==> config.mk <==
export PLATFORM = ihp-sg13g2
export DESIGN_NAME = morse_symbol_sequencer_flat
export DESIGN_NICKNAME = d
export VERILOG_FILES = /design/src/rtl/morse_pkg.sv /design/src/rtl/morse_symbol_sequencer_if.sv /design/src/rtl/morse_unit_counter.sv /design/src/rtl/morse_symbol_sequencer.sv /design/src/flat_wrapper.sv
export SDC_FILE = /design/constraint.sdc
export NUM_CORES = 1
export LEC_CHECK = 0
export BUFFER_PORTS_ARGS = -buffer_cell sg13g2_buf_2
export CAP_MARGIN = 30
export CORE_MARGIN = 22
export CORE_UTILIZATION = 50
export DETAILED_ROUTE_END_ITERATION = 12
export PLACE_DENSITY_LB_ADDON = 0.12
export REMOVE_ABC_BUFFERS = 1
export SYNTH_ARGS = -nofsm -noshare
export SYNTH_HDL_FRONTEND = slang
export SYNTH_SLANG_ARGS = --single-unit
==> constraint.sdc <==
create_clock -name CLK -period 3.2 [get_ports CLK]
set_input_delay 0.48 -clock CLK [delete_from_list [all_inputs] [get_ports CLK]]
set_output_delay 0.48 -clock CLK [all_outputs]
set_load 0.02 [all_outputs]
==> src/rtl/morse_pkg.sv <==
// Shared Morse timing definitions.
// Used by the symbol sequencer and the character encoder.
package morse_pkg;

    typedef enum logic [2:0] {
        IDLE       = 3'd0,
        MARK       = 3'd1,
        SPACE      = 3'd2,
        LETTER_GAP = 3'd3,
        WORD_GAP   = 3'd4
    } state_t;

    localparam int   CNT_W    = 4;
    localparam int   DOT_UNITS = 1;
    localparam int   SYM_UNITS = 1;
    localparam logic SYM_DASH = 1'b1;
    localparam logic SYM_DOT  = 1'b0;

    localparam int DEF_MAX_LEN          = 5;
    localparam int DEF_DASH_UNITS       = 3;
    localparam int DEF_LETTER_GAP_UNITS = 3;
    localparam int DEF_WORD_EXTRA_UNITS = 4;

    // Count value seen on the last tick of an n-unit element.
    function automatic logic [CNT_W-1:0] last_cnt(input int n);
        return CNT_W'(n - 1);
    endfunction

endpackage

==> src/rtl/morse_symbol_sequencer_if.sv <==
// Character handshake between the encoder and the sequencer.
// Encoder drives master, sequencer consumes as slave.
interface morse_symbol_sequencer_if #(
    parameter int MAX_LEN = morse_pkg::DEF_MAX_LEN
);
    logic               char_valid;
    logic               char_ready;
    logic [2:0]         char_len;
    logic [MAX_LEN-1:0] char_code;

    modport master (
        output char_valid,
        output char_len,
        output char_code,
        input  char_ready
    );

    modport slave (
        input  char_valid,
        input  char_len,
        input  char_code,
        output char_ready
    );
endinterface

==> src/rtl/morse_unit_counter.sv <==
// Unit counter measuring element lengths in unit ticks.
// Clear has priority over enable.
module morse_unit_counter #(
    parameter int W = 4
) (
    input  logic         CLK,
    input  logic         RST,
    input  logic         clr_i,
    input  logic         en_i,
    output logic [W-1:0] count_o
);
    logic [W-1:0] count_q;

    // Count enabled ticks, cleared on reset or request.
    always_ff @(posedge CLK) begin
        if (RST || clr_i) begin
            count_q <= '0;
        end else if (en_i) begin
            count_q <= count_q + W'(1);
        end
    end

    assign count_o = count_q;
endmodule

==> src/rtl/morse_symbol_sequencer.sv <==
// Keys one Morse character at a time, timing marks and gaps
// in unit ticks; len 0 requests an inter-word silence.
module morse_symbol_sequencer
    import morse_pkg::*;
#(
    parameter int MAX_LEN          = DEF_MAX_LEN,
    parameter int DASH_UNITS       = DEF_DASH_UNITS,
    parameter int LETTER_GAP_UNITS = DEF_LETTER_GAP_UNITS,
    parameter int WORD_EXTRA_UNITS = DEF_WORD_EXTRA_UNITS
) (
    input  logic CLK,
    input  logic RST,
    input  logic unit_tick,
    morse_symbol_sequencer_if.slave up,
    output logic key_out,
    output logic busy,
    output logic done
);
    localparam logic [2:0] LEN_MAX = 3'(MAX_LEN);

    state_t             state_q, state_d;
    logic [MAX_LEN-1:0] code_q, code_d;
    logic [2:0]         len_q, len_d;
    logic [2:0]         idx_q, idx_d;
    logic               key_q, key_d;
    logic               done_q, done_d;
    logic [CNT_W-1:0]   cnt;
    logic [CNT_W-1:0]   target;
    logic               cnt_clr;
    logic               accept;
    logic [2:0]         len_clamp;

    assign up.char_ready = (state_q == IDLE) && !RST;
    assign accept        = up.char_valid && up.char_ready;
    assign len_clamp     = (up.char_len > LEN_MAX) ? LEN_MAX : up.char_len;
    assign target        = (code_q[idx_q] == SYM_DASH)
                           ? CNT_W'(DASH_UNITS) : CNT_W'(DOT_UNITS);

    morse_unit_counter #(.W(CNT_W)) u_cnt (
        .CLK     (CLK),
        .RST     (RST),
        .clr_i   (cnt_clr),
        .en_i    (unit_tick),
        .count_o (cnt)
    );

    // State, character and registered output storage.
    always_ff @(posedge CLK) begin
        if (RST) begin
            state_q <= IDLE;
            code_q  <= '0;
            len_q   <= '0;
            idx_q   <= '0;
            key_q   <= 1'b0;
            done_q  <= 1'b0;
        end else begin
            state_q <= state_d;
            code_q  <= code_d;
            len_q   <= len_d;
            idx_q   <= idx_d;
            key_q   <= key_d;
            done_q  <= done_d;
        end
    end

    // Next state: each element ends on the tick completing its length.
    always_comb begin
        state_d = state_q;
        code_d  = code_q;
        len_d   = len_q;
        idx_d   = idx_q;
        unique case (state_q)
            IDLE: begin
                if (accept) begin
                    code_d  = up.char_code;
                    len_d   = len_clamp;
                    idx_d   = '0;
                    state_d = (len_clamp == 3'd0) ? WORD_GAP : MARK;
                end
            end
            MARK: begin
                if (unit_tick && cnt == target - CNT_W'(1)) begin
                    if (idx_q == len_q - 3'd1) begin
                        state_d = LETTER_GAP;
                    end else begin
                        idx_d   = idx_q + 3'd1;
                        state_d = SPACE;
                    end
                end
            end
            SPACE: begin
                if (unit_tick && cnt == last_cnt(SYM_UNITS)) begin
                    state_d = MARK;
                end
            end
            LETTER_GAP: begin
                if (unit_tick && cnt == last_cnt(LETTER_GAP_UNITS)) begin
                    state_d = IDLE;
                end
            end
            WORD_GAP: begin
                if (unit_tick && cnt == last_cnt(WORD_EXTRA_UNITS)) begin
                    state_d = IDLE;
                end
            end
            default: state_d = IDLE;
        endcase
    end

    // Outputs and counter clear derived from the coming state.
    always_comb begin
        key_d   = (state_d == MARK);
        done_d  = (state_d == IDLE) &&
                  (state_q == LETTER_GAP || state_q == WORD_GAP);
        cnt_clr = (state_d != state_q) || (state_q == IDLE);
    end

    assign key_out = key_q && !RST;
    assign done    = done_q && !RST;
    assign busy    = (state_q != IDLE) && !RST;
endmodule
==> src/flat_wrapper.sv <==
// flat-port wrapper written by rule: the top's interface ports become plain ports
module morse_symbol_sequencer_flat import morse_pkg::*;
#(
    parameter int MAX_LEN          = DEF_MAX_LEN,
    parameter int DASH_UNITS       = DEF_DASH_UNITS,
    parameter int LETTER_GAP_UNITS = DEF_LETTER_GAP_UNITS,
    parameter int WORD_EXTRA_UNITS = DEF_WORD_EXTRA_UNITS
)
  (CLK, RST, unit_tick, key_out, busy, done, up_char_valid, up_char_len, up_char_code, up_char_ready);
  morse_symbol_sequencer_if #(.MAX_LEN(MAX_LEN)) up_i ();
  input  logic CLK;
  input  logic RST;
  input  logic unit_tick;
  output logic key_out;
  output logic busy;
  output logic done;
  input wire logic [$bits(up_i.char_valid)-1:0] up_char_valid;
  input wire logic [$bits(up_i.char_len)-1:0] up_char_len;
  input wire logic [$bits(up_i.char_code)-1:0] up_char_code;
  output wire logic [$bits(up_i.char_ready)-1:0] up_char_ready;
  assign up_i.char_valid = up_char_valid;
  assign up_i.char_len = up_char_len;
  assign up_i.char_code = up_char_code;
  assign up_char_ready = up_i.char_ready;
  morse_symbol_sequencer #(.MAX_LEN(MAX_LEN), .DASH_UNITS(DASH_UNITS), .LETTER_GAP_UNITS(LETTER_GAP_UNITS), .WORD_EXTRA_UNITS(WORD_EXTRA_UNITS)) u_core (.CLK(CLK), .RST(RST), .unit_tick(unit_tick), .up(up_i), .key_out(key_out), .busy(busy), .done(done));
endmodule
==> run summary, run 1 <==
Clock tree buffer depth = 2
Metal4 routed WL = 38 µm
Post-synthesis cell count = 149
Die area = 0.0124 mm²
WS Path Type = input port to primary output
Largest family of logic cells by synthesized area = simple AND/OR/NAND/NOR gates
Vias in the first global route = 1046
Final #Nets = 201
Post-CTS Repair Setup Buffers = 0
Commonest non-fill, non-tap cell in the layout = nand2_1
Worst hold path startpoint = u_core.code_q[0]$_SDFFE_PP0P_
Synth area leaders = dfrbpq_1 43%, nand2_1 7.1%, mux2_1 5.6%, a21oi_1 5.2%, nor2b_1 4.8%
Number of synthesis warnings = 1
Die Wd = 111 µm
Grt total ovfl = 0
Final hold slack = 0.299 ns
Simple-Gate Fraction of Synth Area = 26.9%
P per Cell Area = 197 mW/mm²
Worst-Margin Slew = 0.277 ns
Clock sink count = 20
Hold-critical path depth = 2
Largest net degree at the start of global routing = 9
FF-to-FF End = u_core.u_cnt.count_o[2]$_SDFFE_PP0P_
RSZ-0062 raised after global routing = no
Final cycle utilization of the critical path = 46.3%
Reg-to-reg startpoint = u_core.idx_q[2]$_SDFFE_PP0P_
Seq/Total Area, Yosys = 43.5%
Initial DRC count = 60
GPL Wtd Cong = 0.523
Worst Hold Class = register to register
Metal3 WL = 1660 µm
Util after Layout = 58.9%
Max VDD drop = 2.68 mV
H-tree Lvls = 2
Initial antenna violation count = 0
Startpoint Class = input port
Finished Cell Area = 0.00253 mm²
Fin. max-slew vios = 0
TritonCTS clock tree = built
Compound-cell area share of the yosys netlist = 12.7%
Layout Skew = 0.0135 ns
Post-route DRC = 0
Routed vias/inst = 5.56
Number of I/O port buffers = 15
First-pass GRT wire length = 5920 µm
FF+latch count, synth = 20
Initial Util = 52.6%
Outcome = finished clean
Antenna cells = 0
Post-layout minimum cycle time = 1.48 ns
CP required = 2.72 ns
Area grow syn2layout = 12.1%
Hold EP = u_core.code_q[0]$_SDFFE_PP0P_
WP data arrival = 1.00 ns
Post-DP HPWL = 2950 µm
DR vias = 1039
XOR/XNOR Fraction of Synth Area = 5.15%
Worst-path maximum fanout = 8
Row count = 17
Storage element area = 980 µm²
FILL cells = 250
Setup TNS = 0 ns
Drt pass-1 iters = 4
Commonest cells after routing, fill and taps aside = 22 x nand2_1, 20 x buf_2, 20 x dfrbpq_1, 20 x tiehi, 13 x a21oi_1
Hold_buf cts = 0
Number of placed I/O pins = 16
Pleak = 117 nW
# setup viols final = 0
Root Driver = buf_2
Clk Latency, worst-skew pair = 0.20 ns
Post-synthesis cell area = 0.00225 mm²
Drt total wl = 3670 µm
Max-fanout violation count = 0
Routed WL per cell = 19.6 µm
Post-CTS resize count = 0
Max-Cap Viols = 0
R2R setup slack = 1.78 ns
Yosys top cell area share = 43.5%
Area of placed instances = 0.00248 mm²
Mapped Avg Cell Area = 15.1 µm²
Post-synthesis mux area share = 5.64%
Setup crit start = RST
Core box area = 0.00429 mm²
Slew HR = 89.0%
Synth area leader = dfrbpq_1
Yosys cell types = 29
Metal2 WL = 1970 µm
Tot Pwr = 499 µW
Multi-input logic area = 0.00114 mm²
Maximum clock rate = 0.675 GHz
Count of final hold-check violations = 0
Total GRT Usage = 4.35%
Cells on worst reg2reg path = 7
Num CTS Buffers = 5
Die H = 111 µm
Detail Route Antenna Nets = 0
Tapcell count = 0
Share of cells above drive strength 1 = 12.3%
CP endpoint kind = primary output
Clock slew at reported path FFs = 0.06 ns
[worst max-delay path, stage by stage]
cell and delay (ns):
buf_2 0.10, nor4_1 0.24, buf_2 0.18
[per-stage QoR]
stage	cells	setup WS (ns)
finish	187	1.72
global route	187	1.64
CTS	187	1.75
detailed placement	182	1.70
global placement	182	1.74
floorplan	161	1.58
[cells in the mapped netlist (all sizes together)]
cell type,instances
and3,1
nand3,5
o21ai,9
a221oi,2
and2,5
nand2,22
nor2,10
nor4,1
nor2b,12
and4,1
a21o,1
nand4,1
xnor2,5
nor3,6
nand2b,2
mux2,7
nand3b,2
a21oi,13
xor2,3
tiehi,1
inv,7
buf,7
a22oi,4
dfrbpq,20
or3,2
[state kept, by name, summed over array words and instances (netlist names)]
register,count
u_core.code_q,5
u_core.len_q,3
u_core.key_q,1
u_core.state_q,3
u_core.done_q,1
u_core.idx_q,3
u_core.u_cnt.count_o,4
[area by class of cell]
class                      count  area share, %
timing repair buffer          21           7.11
inverter                       7           1.58
tie                           20           5.75
multi-input combinational    114           45.0
clock buffer                   5           1.80
sequential                    20           38.8
[how the worst max path moves through the flow]
stage / slack, ns / cells after the start / end
floorplan: 1.58 / 5 / u_core.key_q$_SDFF_PP0_
global placement: 1.74 / 7 / u_core.idx_q[0]$_SDFFE_PP0P_
detailed placement: 1.70 / 6 / u_core.code_q[3]$_SDFFE_PP0P_
CTS: 1.75 / 3 / up_char_ready
global route: 1.64 / 7 / u_core.u_cnt.count_o[1]$_SDFFE_PP0P_
finish: 1.72 / 3 / up_char_ready
[power breakdown]
group	internal [mW]	switching, mW
clock	0.0311	0.0525
combinational	0.0252	0.0320
sequential	0.351	0.00616
[per-layer routing]
metal	track usage [%]	vias to the layer above	part of all wire [%]
Metal4	0	0	1.0
Metal3	7.17	12	45
Metal2	10.7	452	54
Metal1	-	575	-
Metal5	0	-	0
[cell families (layout without fill, tap and decap cells)]
family | Yosys count | count (layout)
AND/OR/NAND/NOR | 70 | 70
AO/OA/AOI/OAI | 29 | 29
flip-flops | 20 | 20
buffers and inverters | 14 | 33
XOR/XNOR | 8 | 8
multiplexers | 7 | 7
other | 1 | 20
No activity file was read; power rests on OpenSTA's default activity.
==> run 2: changes to the inputs <==
ABC_AREA = 1   (was unset)
clock period = 1.4 ns   (was 3.2 ns; I/O delays follow)
==> run 2 against run 1 <==
Final area fell by 2.9%. Count of clock-buffer cells in the layout did not move. Via count fell by 1.3%. Area after synthesis fell by 6.4%. Power rose by 130%. Worst setup slack got worse by 1.6 ns. First-iteration DRC count rose by 10%. Clock skew fell by 0.0094 ns. Clock power rose by 120%. Combinational power rose by 140%. Core utilization barely moved.
==> run summary, run 2 <==
Outcome = finished clean
Synth area leader = dfrbpq_1
Detail Route Antenna Nets = 0
Post-synthesis cell count = 149
Number of placed I/O pins = 16
FF+latch count, synth = 20
Yosys cell types = 26
Finished Cell Area = 0.00245 mm²
Grt total ovfl = 0
TritonCTS clock tree = built
Clk Latency, worst-skew pair = 0.19 ns
Num CTS Buffers = 5
Max VDD drop = 5.48 mV
GPL Wtd Cong = 0.522
Maximum clock rate = 0.809 GHz
Startpoint Class = register
Routed vias/inst = 5.34
Reg-to-reg startpoint = u_core.idx_q[0]$_SDFFE_PP0P_
Initial DRC count = 66
Fin. max-slew vios = 0
Worst slack at placement = 0.160 ns
Post-synth top cells = 20 x dfrbpq_1, 19 x nand2_1, 18 x inv_1, 18 x nor2_1, 17 x nand3_1
Area grow syn2layout = 16.3%
Core box area = 0.00416 mm²
Number of I/O port buffers = 15
Drt pass-1 iters = 4
FILL cells = 245
Count of final hold-check violations = 0
Final hold slack = 0.188 ns
Commonest cells after routing, fill and taps aside = 20 x buf_2, 20 x dfrbpq_1, 20 x tiehi
Max-Cap Viols = 0
Hold_buf cts = 0
Clock slew at reported path FFs = 0.06 ns
Worst-Margin Slew = 0.190 ns
Post-route DRC = 0
Synth area leaders = dfrbpq_1 46%, nand3_1 7.3%, nand2_1 6.5%, nor2_1 6.2%, a21oi_1 4.7%
Drt total wl = 3480 µm
Setup TNS = 0 ns
Initial antenna violation count = 0
Antenna cells = 0
WP data arrival = 1.32 ns
Most instantiated library cell after synthesis = dfrbpq_1
Row count = 17
Setup crit start = u_core.idx_q[0]$_SDFFE_PP0P_
Final cycle utilization of the critical path = 88.3%
Routed WL per cell = 18.1 µm
Main synth FF type = dfrbpq_1
Area of placed instances = 0.00239 mm²
Die area = 0.0119 mm²
Vias in the first global route = 1030
Mapped Avg Cell Area = 14.2 µm²
H-tree Lvls = 2
Tot Pwr = 1.15 mW
Yosys top cell area share = 46.4%
Number of synthesis warnings = 1
Worst hold path startpoint = up_char_code[0]
DR vias = 1026
Worst Hold Class = input port to register
CP required = 1.48 ns
P per Cell Area = 469 mW/mm²
Pleak = 113 nW
Post-synthesis cell area = 0.00211 mm²
Slew HR = 92.4%
Seq/Total Area, Yosys = 46.4%
Tapcell count = 0
Worst setup margin = 0.163 ns
First-pass GRT wire length = 5720 µm
# setup viols final = 0
Largest net degree at the start of global routing = 9
Max-fanout violation count = 0
Post-DP HPWL = 2730 µm
Layout Skew = 0.00408 ns
Biggest register = u_core.code_q
Largest register FFs = 5
Die H = 109 µm
Clock tree buffer depth = 2
Worst-path maximum fanout = 6
Die Wd = 109 µm
WS Path Type = register to register
Clock sink count = 20
Share of cells above drive strength 1 = 15.6%
Initial Util = 50.7%
Total GRT Usage = 4.26%
RSZ-0062 raised after global routing = no
CP endpoint kind = register
Post-layout minimum cycle time = 1.24 ns
Final #Nets = 206
Root Driver = buf_2
## run 2: cell count changes in the layout (fill, tap and decap cells not counted), moves of 3 or more
cell	delta
nor3_2	+3
nand3_1	+12
inv_1	+11
a22oi_1	-4
mux2_1	-7
and2_1	-5
nor2_1	+8
nor2b_1	-8
nand2_1	-3
## run 2: cell type report
| type | count | area [µm²] | share of cell area, % |
|---|---|---|---|
| clock buffers | 5 | 45.4 | 1.85 |
| inverters | 20 | 118 | 4.81 |
| multi-input cells | 105 | 978 | 39.9 |
| flip-flops and latches | 20 | 980 | 39.9 |
| tie cells | 20 | 145 | 5.92 |
| repair buffers | 22 | 187 | 7.62 |
## run 2: cells by family after synthesis
logic type / after synthesis / share of synthesized area, %
AO/OA/AOI/OAI: 21 / 9.46
buffers and inverters: 23 / 6.88
AND/OR/NAND/NOR: 78 / 32.8
other: 1 / 0.344
flip-flops: 20 / 46.4
XOR/XNOR: 6 / 4.13
## run 2: routing by layer
layer	wire (µm)	vias to the layer above	share of wire, %	global-route usage (%)
Metal2	1810	434	52	10.3
Metal4	67	0	1.9	0
Metal5	0	-	0	0
Metal3	1600	24	46	7.17
Metal1	-	568	-	-
## run 2: stage by stage
stage | util [%] | cells
5_1_grt | 58.9 | 192
2_1_floorplan | - | 165
3_3_place_gp | 57.4 | 185
4_1_cts | 58.5 | 190
6_report | 58.9 | 192
3_5_place_dp | 57.4 | 185
## run 2: power breakdown
group          total [mW]  switching [mW]  internal [mW]
Combinational       0.138          0.0826         0.0554
Sequential          0.826          0.0166          0.810
Clock               0.186           0.115         0.0710
Total                1.15           0.214          0.936
## run 2: critical path, cell delays in order, from the launching register on
cell and delay (ns):
dfrbpq_1 0.26, inv_2 0.08, nand2_1 0.05, nand3_1 0.09, nand3_1 0.06, nand3_1 0.07, nand2_1 0.08, nand4_1 0.15
inv_1 0.11, nor2_1 0.07, nor2b_1 0.07, nor2_1 0.04
## run 2: what timing repair did
action,CTS,global route
gates resized for setup,0,1
setup endpoints to repair,0,3
setup buffers,0,2
## run 2: worst paths after layout
check / cells after the start / slack (ns) / end
setup / recovery: 11 / 0.16 / u_core.idx_q[1]$_SDFFE_PP0P_
hold reg to reg: 2 / 0.31 / u_core.code_q[2]$_SDFFE_PP0P_
setup reg to reg: 11 / 0.16 / u_core.idx_q[1]$_SDFFE_PP0P_
hold / removal: 3 / 0.19 / u_core.code_q[0]$_SDFFE_PP0P_
